[config.mk]
export PLATFORM = ihp-sg13g2
export DESIGN_NAME = num_digits_flat
export DESIGN_NICKNAME = d
export VERILOG_FILES = /design/src/rtl/num_digits_if.sv /design/src/rtl/num_digits.sv /design/src/flat_wrapper.sv
export SDC_FILE = /design/constraint.sdc
export NUM_CORES = 1
export LEC_CHECK = 0
export ABC_AREA = 1
export BUFFER_PORTS_ARGS = -buffer_cell sg13g2_buf_4
export CORE_MARGIN = 20
export CORE_UTILIZATION = 40
export DETAILED_ROUTE_END_ITERATION = 10
export HOLD_SLACK_MARGIN = 0.02
export PLACE_DENSITY = 0.57
export SETUP_SLACK_MARGIN = 0.5
export SYNTH_ARGS = -nofsm -noshare
export SYNTH_HDL_FRONTEND = slang
export SYNTH_SLANG_ARGS = --single-unit
[constraint.sdc]
create_clock -name clk -period 2.8 [get_ports clk]
set_input_delay 0.7 -clock clk [delete_from_list [all_inputs] [get_ports clk]]
set_output_delay 0.7 -clock clk [all_outputs]
set_load 0.01 [all_outputs]
[src/rtl/num_digits_if.sv]
// Bundle of the conversion handshake and the pixel-column display port
// of num_digits. The master drives requests and scan position; the slave
// returns status and glyph selection.
interface num_digits_if #(
  parameter int VAL_W = 17
);
  logic             start;
  logic [VAL_W-1:0] value;
  logic             busy;
  logic             done;
  logic [2:0]       ndigits;
  logic [9:0]       base_x;
  logic [9:0]       x;
  logic [3:0]       char;
  logic [9:0]       posx;
  logic             cell_valid;

  modport master (
    output start, value, base_x, x,
    input  busy, done, ndigits, char, posx, cell_valid
  );

  modport slave (
    input  start, value, base_x, x,
    output busy, done, ndigits, char, posx, cell_valid
  );
endinterface

[src/rtl/num_digits.sv]
// Binary-to-BCD converter (shift-and-add-3) feeding a glyph cell locator.
// A captured value is converted over VAL_W cycles, then latched into a
// display register; the display side picks the digit and cell origin for
// the pixel column one ahead of x so its registered outputs line up with x.
module num_digits #(
  parameter int VAL_W  = 17,
  parameter int DIGITS = 6,
  parameter int CHAR_W = 16
) (
  input  logic       clk,
  input  logic       rst,
  num_digits_if.slave bus
);
  localparam int BCD_W = 4 * DIGITS;
  localparam int SR_W  = BCD_W + VAL_W;
  localparam int CNT_W = $clog2(VAL_W + 1);

  localparam logic [1:0] S_IDLE  = 2'd0;
  localparam logic [1:0] S_SHIFT = 2'd1;
  localparam logic [1:0] S_LATCH = 2'd2;

  logic [1:0]       state;
  logic [SR_W-1:0]  sr;        // {BCD accumulator, binary remainder}
  logic [CNT_W-1:0] cnt;
  logic [BCD_W-1:0] disp;      // digit 0 is the least significant nibble
  logic [2:0]       nd;
  logic             done_q;
  logic [3:0]       char_q;
  logic [9:0]       posx_q;
  logic             valid_q;

  logic [SR_W-1:0]  sr_next;
  logic [2:0]       nd_next;
  logic             hit;
  logic [3:0]       hit_char;
  logic [9:0]       hit_posx;

  // One double-dabble step: add 3 to every nibble >= 5, then shift left.
  always_comb begin
    logic [SR_W-1:0] adj;
    // NOTE: every combinational output gets a default before any branch,
    // so no path leaves a variable unassigned and no latch is inferred.
    adj = sr;
    for (int i = 0; i < DIGITS; i++) begin
      if (adj[VAL_W + 4*i +: 4] >= 4'd5)
        adj[VAL_W + 4*i +: 4] = adj[VAL_W + 4*i +: 4] + 4'd3;
    end
    sr_next = {adj[SR_W-2:0], 1'b0};
  end

  // Significant digit count of the finished accumulator; zero shows one digit.
  always_comb begin
    nd_next = 3'd1;
    for (int i = 1; i < DIGITS; i++) begin
      if (sr[VAL_W + 4*i +: 4] != 4'd0)
        nd_next = 3'(i + 1);
    end
  end

  // Locate the cell containing the lookahead column x+1, at 16-bit width so
  // cell bounds beyond column 1023 never wrap back onto low columns.
  always_comb begin
    logic [15:0] col;
    logic [15:0] k;
    logic [15:0] cell_lo;
    hit      = 1'b0;
    hit_char = 4'd0;
    hit_posx = 10'd0;
    col      = 16'(bus.x) + 16'd1;
    for (int j = 0; j < DIGITS; j++) begin
      k       = 16'(nd) - 16'(j) - 16'd1;
      cell_lo = 16'(bus.base_x) + k * 16'(CHAR_W);
      if (3'(j) < nd && col < 16'd1024 && col >= cell_lo &&
          col < cell_lo + 16'(CHAR_W)) begin
        hit      = 1'b1;
        hit_char = disp[4*j +: 4];
        hit_posx = cell_lo[9:0];
      end
    end
  end

  // Conversion FSM: capture, VAL_W shift steps, then publish the result.
  always_ff @(posedge clk) begin
    // NOTE: sequential state uses non-blocking assignments so every register
    // samples pre-edge values, independent of statement order.
    if (rst) begin
      state  <= S_IDLE;
      sr     <= '0;
      cnt    <= '0;
      disp   <= '0;
      nd     <= 3'd1;
      done_q <= 1'b0;
    end else begin
      done_q <= 1'b0;
      case (state)
        S_IDLE: begin
          if (bus.start) begin
            sr    <= {{BCD_W{1'b0}}, bus.value};
            cnt   <= '0;
            state <= S_SHIFT;
          end
        end
        S_SHIFT: begin
          sr <= sr_next;
          if (cnt == CNT_W'(VAL_W - 1)) begin
            state <= S_LATCH;
          end else begin
            cnt <= cnt + 1'b1;
          end
        end
        S_LATCH: begin
          disp   <= sr[SR_W-1 -: BCD_W];
          nd     <= nd_next;
          done_q <= 1'b1;
          state  <= S_IDLE;
        end
        default: state <= S_IDLE;
      endcase
    end
  end

  // Registered glyph outputs; char and posx hold outside every cell.
  always_ff @(posedge clk) begin
    if (rst) begin
      char_q  <= 4'd0;
      posx_q  <= 10'd0;
      valid_q <= 1'b0;
    end else begin
      valid_q <= hit;
      if (hit) begin
        char_q <= hit_char;
        posx_q <= hit_posx;
      end
    end
  end

  assign bus.busy       = (state != S_IDLE);
  assign bus.done       = done_q;
  assign bus.ndigits    = nd;
  assign bus.char       = char_q;
  assign bus.posx       = posx_q;
  assign bus.cell_valid = valid_q;
endmodule

[src/flat_wrapper.sv]
// flat-port wrapper written by rule: the top's interface ports become plain ports
module num_digits_flat 
#(
  parameter int VAL_W  = 17,
  parameter int DIGITS = 6,
  parameter int CHAR_W = 16
)
  (clk, rst, bus_start, bus_value, bus_base_x, bus_x, bus_busy, bus_done, bus_ndigits, bus_char, bus_posx, bus_cell_valid);
  num_digits_if #(.VAL_W(VAL_W)) bus_i ();
  input  logic clk;
  input  logic rst;
  input wire logic [$bits(bus_i.start)-1:0] bus_start;
  input wire logic [$bits(bus_i.value)-1:0] bus_value;
  input wire logic [$bits(bus_i.base_x)-1:0] bus_base_x;
  input wire logic [$bits(bus_i.x)-1:0] bus_x;
  output wire logic [$bits(bus_i.busy)-1:0] bus_busy;
  output wire logic [$bits(bus_i.done)-1:0] bus_done;
  output wire logic [$bits(bus_i.ndigits)-1:0] bus_ndigits;
  output wire logic [$bits(bus_i.char)-1:0] bus_char;
  output wire logic [$bits(bus_i.posx)-1:0] bus_posx;
  output wire logic [$bits(bus_i.cell_valid)-1:0] bus_cell_valid;
  assign bus_i.start = bus_start;
  assign bus_i.value = bus_value;
  assign bus_i.base_x = bus_base_x;
  assign bus_i.x = bus_x;
  assign bus_busy = bus_i.busy;
  assign bus_done = bus_i.done;
  assign bus_ndigits = bus_i.ndigits;
  assign bus_char = bus_i.char;
  assign bus_posx = bus_i.posx;
  assign bus_cell_valid = bus_i.cell_valid;
  num_digits #(.VAL_W(VAL_W), .DIGITS(DIGITS), .CHAR_W(CHAR_W)) u_core (.clk(clk), .rst(rst), .bus(bus_i));
endmodule
[ihp-sg13g2_excerpts/config.mk]
# From ihp-sg13g2/config.mk (excerpt)
# The design's config.mk overrides what is set with ?=.
export DONT_USE_CELLS += \
sg13g2_lgcp_1 \
sg13g2_sighold \
sg13g2_slgcp_1 \
sg13g2_dfrbp_2
export IO_PLACER_V ?= Metal2
export IO_PLACER_H ?= Metal3
export MIN_ROUTING_LAYER    ?= Metal2
export MAX_ROUTING_LAYER    ?= Metal5
[ihp-sg13g2_excerpts/tech.lef]
# From ihp-sg13g2/lef/sg13g2_tech.lef (excerpt)
LAYER Metal1
  TYPE ROUTING ;
  DIRECTION HORIZONTAL ;
  PITCH 0.42 ;
  WIDTH 0.16 ;
END Metal1
LAYER Metal2
  TYPE ROUTING ;
  DIRECTION VERTICAL ;
  PITCH 0.48 ;
  WIDTH 0.20 ;
END Metal2
LAYER Metal3
  TYPE ROUTING ;
  DIRECTION HORIZONTAL ;
  PITCH 0.42 ;
  WIDTH 0.20 ;
END Metal3
LAYER Metal4
  TYPE ROUTING ;
  DIRECTION VERTICAL ;
  PITCH 0.48 ;
  WIDTH 0.20 ;
END Metal4
LAYER Metal5
  TYPE ROUTING ;
  DIRECTION HORIZONTAL ;
  PITCH 0.42 ;
  WIDTH 0.20 ;
END Metal5
# From ihp-sg13g2/lef/sg13g2_stdcell.lef (excerpt)
SITE CoreSite
  CLASS CORE ;
  SIZE 0.48 BY 3.78 ;
END CoreSite
[ihp-sg13g2_excerpts/setRC.tcl]
# From ihp-sg13g2/setRC.tcl (excerpt)
# Resistance in kohm and capacitance in pF, per um of wire. Final timing uses extracted values instead.
set_layer_rc -layer Metal2 -resistance 2.53519E-03 -capacitance 1.69121E-04
set_layer_rc -layer Metal3 -resistance 1.54329E-03 -capacitance 1.82832E-04
set_layer_rc -layer Metal4 -resistance 6.31424E-04 -capacitance 1.66454E-04
set_layer_rc -layer Metal5 -resistance 6.84051E-04 -capacitance 8.57431E-05
set_wire_rc -signal -resistance 2.07259E-03 -capacitance 1.73072E-04
set_wire_rc -clock -resistance 2.48603E-03 -capacitance 1.44812E-04
[ihp-sg13g2_excerpts/cells.lib]
/* Excerpt of the cell library that the flow read, with its values unchanged. Cells: for some kinds
   of gate, the type with the most total area after synthesis. It also covers part of the worst
   setup path after synthesis. Delay tables are given for some arcs of that path. Everything else is
   left out. */
/* ihp-sg13g2/lib/sg13g2_stdcell_typ_1p20V_25C.lib */
library (sg13g2_stdcell_typ_1p20V_25C) {
  delay_model : table_lookup;
  capacitive_load_unit (1,pf);
  leakage_power_unit : "1pW";
  time_unit : "1ns";
  voltage_unit : "1V";
  nom_temperature : 25;
  nom_voltage : 1.2;
  operating_conditions (sg13g2_stdcell_typ_1p20V_25C) {
    process : 1;
    temperature : 25;
    voltage : 1.2;
  }
  lu_table_template (TIMING_DELAY_7x7ds1) {
    variable_1 : input_net_transition;
    variable_2 : total_output_net_capacitance;
  }
  cell (sg13g2_dfrbpq_1) {
    area : 48.9888;
    cell_leakage_power : 510.516;
    pin (Q) {
      direction : "output";
      function : "IQ";
      max_capacitance : 0.3;
    }
    pin (CLK) {
      direction : "input";
      capacitance : 0.00276968;
    }
    pin (D) {
      direction : "input";
      capacitance : 0.00141962;
    }
    pin (RESET_B) {
      direction : "input";
      capacitance : 0.00508666;
    }
    ff (IQ,IQN) {
      clear : "RESET_B'";
      clocked_on : "CLK";
      next_state : "D";
    }
  }
  cell (sg13g2_inv_2) {
    area : 7.2576;
    pin (Y) {
      direction : "output";
      function : "!(A)";
      max_capacitance : 0.6;
      timing () {
        related_pin : "A";
        timing_sense : negative_unate;
        timing_type : combinational;
        cell_rise (TIMING_DELAY_7x7ds1) {
          index_1 ("0.0186, 0.0966, 0.174, 0.3294, 0.6408, 1.263, 2.5074");
          index_2 ("0.001, 0.0468, 0.078, 0.1296, 0.216, 0.36, 0.6");
          values ( \
            "0.0178818, 0.0843021, 0.127549, 0.198992, 0.318416, 0.517816, 0.849262", \
            "0.0336635, 0.126716, 0.171697, 0.243441, 0.362913, 0.562381, 0.893961", \
            "0.0413265, 0.160105, 0.210484, 0.285225, 0.40538, 0.604393, 0.936297", \
            "0.0504743, 0.212087, 0.275556, 0.362528, 0.490817, 0.692684, 1.02415", \
            "0.0607632, 0.287058, 0.372857, 0.486796, 0.641531, 0.862875, 1.20346", \
            "0.0707555, 0.383972, 0.507, 0.661913, 0.86813, 1.14253, 1.5285", \
            "0.0768273, 0.504002, 0.678295, 0.903117, 1.18919, 1.56176, 2.05379" \
          );
        }
      }
    }
    pin (A) {
      direction : "input";
      capacitance : 0.00567488;
    }
  }
  cell (sg13g2_nand2_1) {
    area : 7.2576;
    cell_leakage_power : 81.2456;
    pin (Y) {
      direction : "output";
      function : "!(A*B)";
      max_capacitance : 0.3;
    }
    pin (A) {
      direction : "input";
      capacitance : 0.00288593;
    }
    pin (B) {
      direction : "input";
      capacitance : 0.00297812;
    }
  }
  cell (sg13g2_nand2_2) {
    area : 10.8864;
    pin (Y) {
      direction : "output";
      function : "!(A*B)";
      max_capacitance : 0.6;
      timing () {
        related_pin : "B";
        timing_sense : negative_unate;
        timing_type : combinational;
        cell_fall (TIMING_DELAY_7x7ds1) {
          index_1 ("0.0186, 0.0966, 0.174, 0.3294, 0.6408, 1.263, 2.5074");
          index_2 ("0.001, 0.0468, 0.078, 0.1296, 0.216, 0.36, 0.6");
          values ( \
            "0.0335398, 0.133185, 0.199677, 0.309473, 0.493418, 0.799786, 1.31017", \
            "0.0573555, 0.170153, 0.237361, 0.347459, 0.53152, 0.838136, 1.34871", \
            "0.0707263, 0.201703, 0.271956, 0.383336, 0.567648, 0.874229, 1.38559", \
            "0.0874377, 0.253501, 0.332187, 0.450887, 0.638709, 0.946017, 1.45676", \
            "0.109149, 0.33448, 0.431088, 0.567201, 0.771483, 1.08904, 1.60204", \
            "0.141235, 0.454795, 0.580609, 0.752435, 0.993675, 1.34648, 1.8855", \
            "0.190172, 0.620193, 0.797667, 1.02807, 1.33693, 1.76615, 2.37824" \
          );
        }
      }
    }
    pin (A) {
      direction : "input";
      capacitance : 0.00559162;
    }
    pin (B) {
      direction : "input";
      capacitance : 0.00571313;
    }
  }
  cell (sg13g2_nor2_1) {
    area : 7.2576;
    cell_leakage_power : 82.9235;
    pin (Y) {
      direction : "output";
      function : "!(A+B)";
      max_capacitance : 0.3;
    }
    pin (A) {
      direction : "input";
      capacitance : 0.00304068;
    }
    pin (B) {
      direction : "input";
      capacitance : 0.00291906;
    }
  }
}
# [The excerpt's cells in the synthesized netlist]
[synth_cells_by_type] cell="dfrbpq_1" count=91 area_um2=4458.0
[synth_cells_by_type] cell="nand2_1" count=216 area_um2=1567.6
[synth_cells_by_type] cell="nor2_1" count=123 area_um2=892.7
[synth_cells_by_type] cell="nand2_2" count=28 area_um2=304.8
[synth_cells_by_type] cell="inv_2" count=5 area_um2=36.3
[synth_cells_by_type] cell="other types (29)" count=544 area_um2=5003.3
[synth_cells_by_type] cell="total" count=1007 area_um2=12262.7

# [Worst setup path after synthesis, arc by arc]
# No wires, ideal clock.
[synth_path_start] path_kind="input -> register" port_arrival_ns=0.7000
[synth_path_arcs] cell="nand2_2" arc="B to Y" edge_in_out="rise to fall" in_slew_ns=0.0000 fanout=2 load_pF=0.0085 arc_delay_ns=0.0436
[synth_path_arcs] cell="inv_2" arc="A to Y" edge_in_out="fall to rise" in_slew_ns=0.0348 fanout=3 load_pF=0.0088 arc_delay_ns=0.0334
[synth_path_arcs] cell="nand4_1" arc="A to Y" edge_in_out="rise to fall" in_slew_ns=0.0283 fanout=3 load_pF=0.0135 arc_delay_ns=0.1608
[synth_path_arcs] cell="inv_2" arc="A to Y" edge_in_out="fall to rise" in_slew_ns=0.1815 fanout=3 load_pF=0.0088 arc_delay_ns=0.0622
[synth_path_arcs] cell="nand4_1" arc="A to Y" edge_in_out="rise to fall" in_slew_ns=0.0518 fanout=3 load_pF=0.0133 arc_delay_ns=0.1684
[synth_path_arcs] cell="xnor2_1" arc="B to Y" edge_in_out="fall to rise" in_slew_ns=0.1813 fanout=6 load_pF=0.0294 arc_delay_ns=0.2884
[synth_path_arcs] cell="inv_4" arc="A to Y" edge_in_out="rise to fall" in_slew_ns=0.2784 fanout=7 load_pF=0.0210 arc_delay_ns=0.0767
[synth_path_arcs] cell="a21oi_1" arc="A2 to Y" edge_in_out="fall to rise" in_slew_ns=0.0593 fanout=1 load_pF=0.0029 arc_delay_ns=0.0812
[synth_path_arcs] cell="nand2_1" arc="A to Y" edge_in_out="rise to fall" in_slew_ns=0.0551 fanout=1 load_pF=0.0028 arc_delay_ns=0.0493
[synth_path_arcs] cell="nand2_1" arc="A to Y" edge_in_out="fall to rise" in_slew_ns=0.0358 fanout=1 load_pF=0.0057 arc_delay_ns=0.0418
[synth_path_arcs] cell="nand2_2" arc="A to Y" edge_in_out="rise to fall" in_slew_ns=0.0404 fanout=2 load_pF=0.0085 arc_delay_ns=0.0511
[synth_path_arcs] cell="nand2_2" arc="A to Y" edge_in_out="fall to rise" in_slew_ns=0.0447 fanout=2 load_pF=0.0058 arc_delay_ns=0.0345
[synth_path_arcs] cell="nand2_1" arc="A to Y" edge_in_out="rise to fall" in_slew_ns=0.0361 fanout=1 load_pF=0.0055 arc_delay_ns=0.0550
[synth_path_arcs] cell="nand2_2" arc="A to Y" edge_in_out="fall to rise" in_slew_ns=0.0463 fanout=6 load_pF=0.0208 arc_delay_ns=0.0594
[synth_path_arcs] cell="nor2_2" arc="A to Y" edge_in_out="rise to fall" in_slew_ns=0.0570 fanout=3 load_pF=0.0118 arc_delay_ns=0.0530
[synth_path_arcs] cell="inv_2" arc="A to Y" edge_in_out="fall to rise" in_slew_ns=0.0365 fanout=4 load_pF=0.0147 arc_delay_ns=0.0432
[synth_path_arcs] cell="nand2_2" arc="A to Y" edge_in_out="rise to fall" in_slew_ns=0.0400 fanout=1 load_pF=0.0084 arc_delay_ns=0.0507
[synth_path_arcs] cell="buf_8" arc="A to X" edge_in_out="fall to fall" in_slew_ns=0.0432 fanout=9 load_pF=0.0301 arc_delay_ns=0.0850
[synth_path_arcs] cell="nor2_2" arc="A to Y" edge_in_out="fall to rise" in_slew_ns=0.0276 fanout=6 load_pF=0.0243 arc_delay_ns=0.1123
[synth_path_arcs] cell="buf_8" arc="A to X" edge_in_out="rise to rise" in_slew_ns=0.1180 fanout=10 load_pF=0.0547 arc_delay_ns=0.1220
[synth_path_arcs] cell="nand2_2" arc="A to Y" edge_in_out="rise to fall" in_slew_ns=0.0442 fanout=1 load_pF=0.0059 arc_delay_ns=0.0460
[synth_path_arcs] cell="a21oi_2" arc="A1 to Y" edge_in_out="fall to rise" in_slew_ns=0.0356 fanout=1 load_pF=0.0014 arc_delay_ns=0.0493
[synth_path_end] arrival_ns=2.4673 t_required_ns=2.6752 slack_ns=0.2080

==> reports/qor.txt <==
Rows = 45
PwrDens = 229 mW/mm2
Placed cell areas = 0.0140 mm2
IO buf count = 59
Synth top area share = 36.4%
Synth top area cells = dfrbpq_1, nand2_1, nor2_1
H-tree levels = 4
Cells after Synth = 1,007
Total power = 3.54 mW
Hold crit path type = flop to flop
Unrepaired setup endpoints after global routing = yes
Leading area contributor after synthesis = dfrbpq_1
Largest net degree at the start of global routing = 17
Boundary Pins = 60
Core ar. = 0.0297 mm2
DRT Pass-1 Iters = 5
Post-Layout Inst Area = 0.0155 mm2
Crit path DAT = 2.59 ns
CTS tree = done
Die area = 0.0463 mm2
Most common cell in the netlist = nand2_1
Hold Path Stages = 2
Final TNS setup = 0 ns
Share of cells above drive strength 1 = 15.9%
Crit path max fanout = 4
Vias per inst = 5.43
Final hold violation count = 0
Worst slew margin = 86.1%
Setup CP Type = input pin to flop
Fill cells = 1,844
Clock-pin slew on the worst setup and hold paths = 0.03 ns
Clock skew = 0.0126 ns
Worst path required time = 2.98 ns
DR vias = 6,940
Hold_sp = u_core.cnt[2]$_SDFFE_PP0P_
DR WL Metal4 = 1.13 mm
N_taps = 0
Die Height = 215 um
Final period util = 86.2%
Clk Latency, worst-skew pair = 0.30 ns
Syn. warnings = 1
Fin crit period = 2.41 ns
Crit path from = bus_base_x[5]
CP endpoint kind = flop
Achievable Freq = 414 MHz
Synthesized area = 0.0123 mm2
Outcome = finished with violations
Initial DRC Count = 354
N_diodes = 0
CP Launch Type = input pin
Root buffer cell = buf_8
Initial antenna violation count = 0
Hold Buf Count CTS = 0
Failing checks = max-fanout violations
Grt ovf = 0
Worst vdd ir = 2.77 mV
DRT Metal2 WL = 15.0 mm
Synth unique cells = 34
Synth top cells by count = nand2_1, nor2_1, inv_1
Max-fanout violation count = 1
R2R Path Start = u_core.bus.ndigits[2]$_SDFFE_PP0P_
CTS buffer count = 17
Worst-Margin Slew = 0.348 ns
Routed Antenna Nets = 0
Wire per inst = 20.9 um
Gp weighted congestion = 0.482
GRT Overall Usage = 7.80%
Pins over their slew limit = 0
Max clock buf depth = 2
Finish-stage setup viols = 0
Yosys reg bits = 91
Area Growth Syn to Fin = 26.1%
Dpl hpwl = 21.6 mm
Die width = 215 um
Total of max-cap violations = 0
Register area share after synthesis = 36.4%
Vias in the first global route = 6,714
Main flop type after synthesis = dfrbpq_1
Synthesized area per cell = 12.2 um2
CTS Sinks = 91
Depth of the most critical reg-to-reg path = 23
Final routed DRC violation total = 0
Metal3 routed WL = 10.6 mm
Routed wire length = 26.8 mm
Nets = 1,316
Initial Util = 41.3%
P_leak = 959 nW
First-pass GRT wire length = 41.8 mm
final timing paths:
check,to,slack (ns)
max,u_core.bus.posx[0]$_SDFFE_PP0P_,0.39
min,u_core.cnt[2]$_SDFFE_PP0P_,0.29
max reg2reg,u_core.bus.posx[0]$_SDFFE_PP0P_,0.40
min reg2reg,u_core.cnt[2]$_SDFFE_PP0P_,0.29
area by class of cell:
type	count	area, um2	area share [%]
multi-input combinational	752	6770	43.8
sequential	91	4460	28.8
timing repair buffer	196	2060	13.3
clock buffer	17	749	4.84
inverter	127	742	4.80
tie	91	660	4.27
clock inverter	5	27.2	0.176
stage by stage:
step                hold slack [ns]  utilization, %  worst slack [ns]  instances
floorplan                     0.264               -             0.217       1097
global placement              0.284            47.1           0.00323       1193
detailed placement            0.286            47.1           0.00581       1193
CTS                           0.293            51.4             0.461       1265
global route                  0.315            52.1             0.247       1279
finish                        0.292            52.1             0.386       1279
repair_timing:
action	CTS	global route
hold endpoints to repair	0	0
resized for setup	38	11
endpoints found under the setup margin	15	15
setup buffers	50	14
pin swaps	23	14
where the power goes:
group	internal [mW]	switching [mW]	total, mW
Clock	0.860	0.394	1.26
Sequential	1.81	0.0135	1.83
Combinational	0.194	0.265	0.458
worst max-delay path, cell delays in order:
cell and delay [ns]:
buf_16 0.06, inv_1 0.05, nand2_2 0.07, nand2_2 0.05, nand2_1 0.06, nand2_1 0.08, nand2_1 0.09, nand2_1 0.07
nand3_1 0.15, buf_1 0.11, buf_1 0.06, buf_1 0.06, buf_1 0.06, buf_1 0.06, buf_1 0.06, nand3_1 0.06
nand2_2 0.09, nand3_1 0.10, nand3_1 0.13, nor2_2 0.13, buf_2 0.12, buf_8 0.08, nor2_2 0.03, nor3_2 0.07
cell usage in the layout, fill, tap and decap left out, types with 56 or more instances in the layout:
| master | synthesis | layout |
|---|---|---|
| a21oi_1 | 59 | 56 |
| buf_1 | 26 | 109 |
| buf_4 | 2 | 60 |
| dfrbpq_1 | 91 | 89 |
| inv_1 | 118 | 120 |
| nand2_1 | 216 | 202 |
| nand3_1 | 61 | 61 |
| nor2_1 | 123 | 115 |
| o21ai_1 | 94 | 94 |
| tiehi | 1 | 91 |
sequential cells by signal, summed over array words and instances (netlist names):
| signal | count |
|---|---|
| u_core.sr | 41 |
| u_core.disp | 24 |
| u_core.bus.posx | 10 |
| u_core.cnt | 5 |
| u_core.bus.char | 4 |
| u_core.bus.ndigits | 3 |
| u_core.state | 2 |
| u_core.bus.cell_valid | 1 |
| u_core.bus.done | 1 |
routing by layer:
metal   vias to the layer above  share of wire [%]  track usage (%)
Metal1                     3750                  -                -
Metal2                     3015                 56             20.7
Metal3                      175                 40             11.4
Metal4                        0                4.2            0.203
Metal5                        -                  0                0
cells by family after synthesis:
group	after synthesis	synth area share, %
DFF	91	36.4
buffers and inverters	163	9.38
AOI/OAI and AO/OA	182	14.1
xor gates and xnor gates	37	4.38
and+or+nand+nor	532	35.6
other	1	0.0592
muxes	1	0.148
Note: power is estimated with default switching activity, not from simulation.
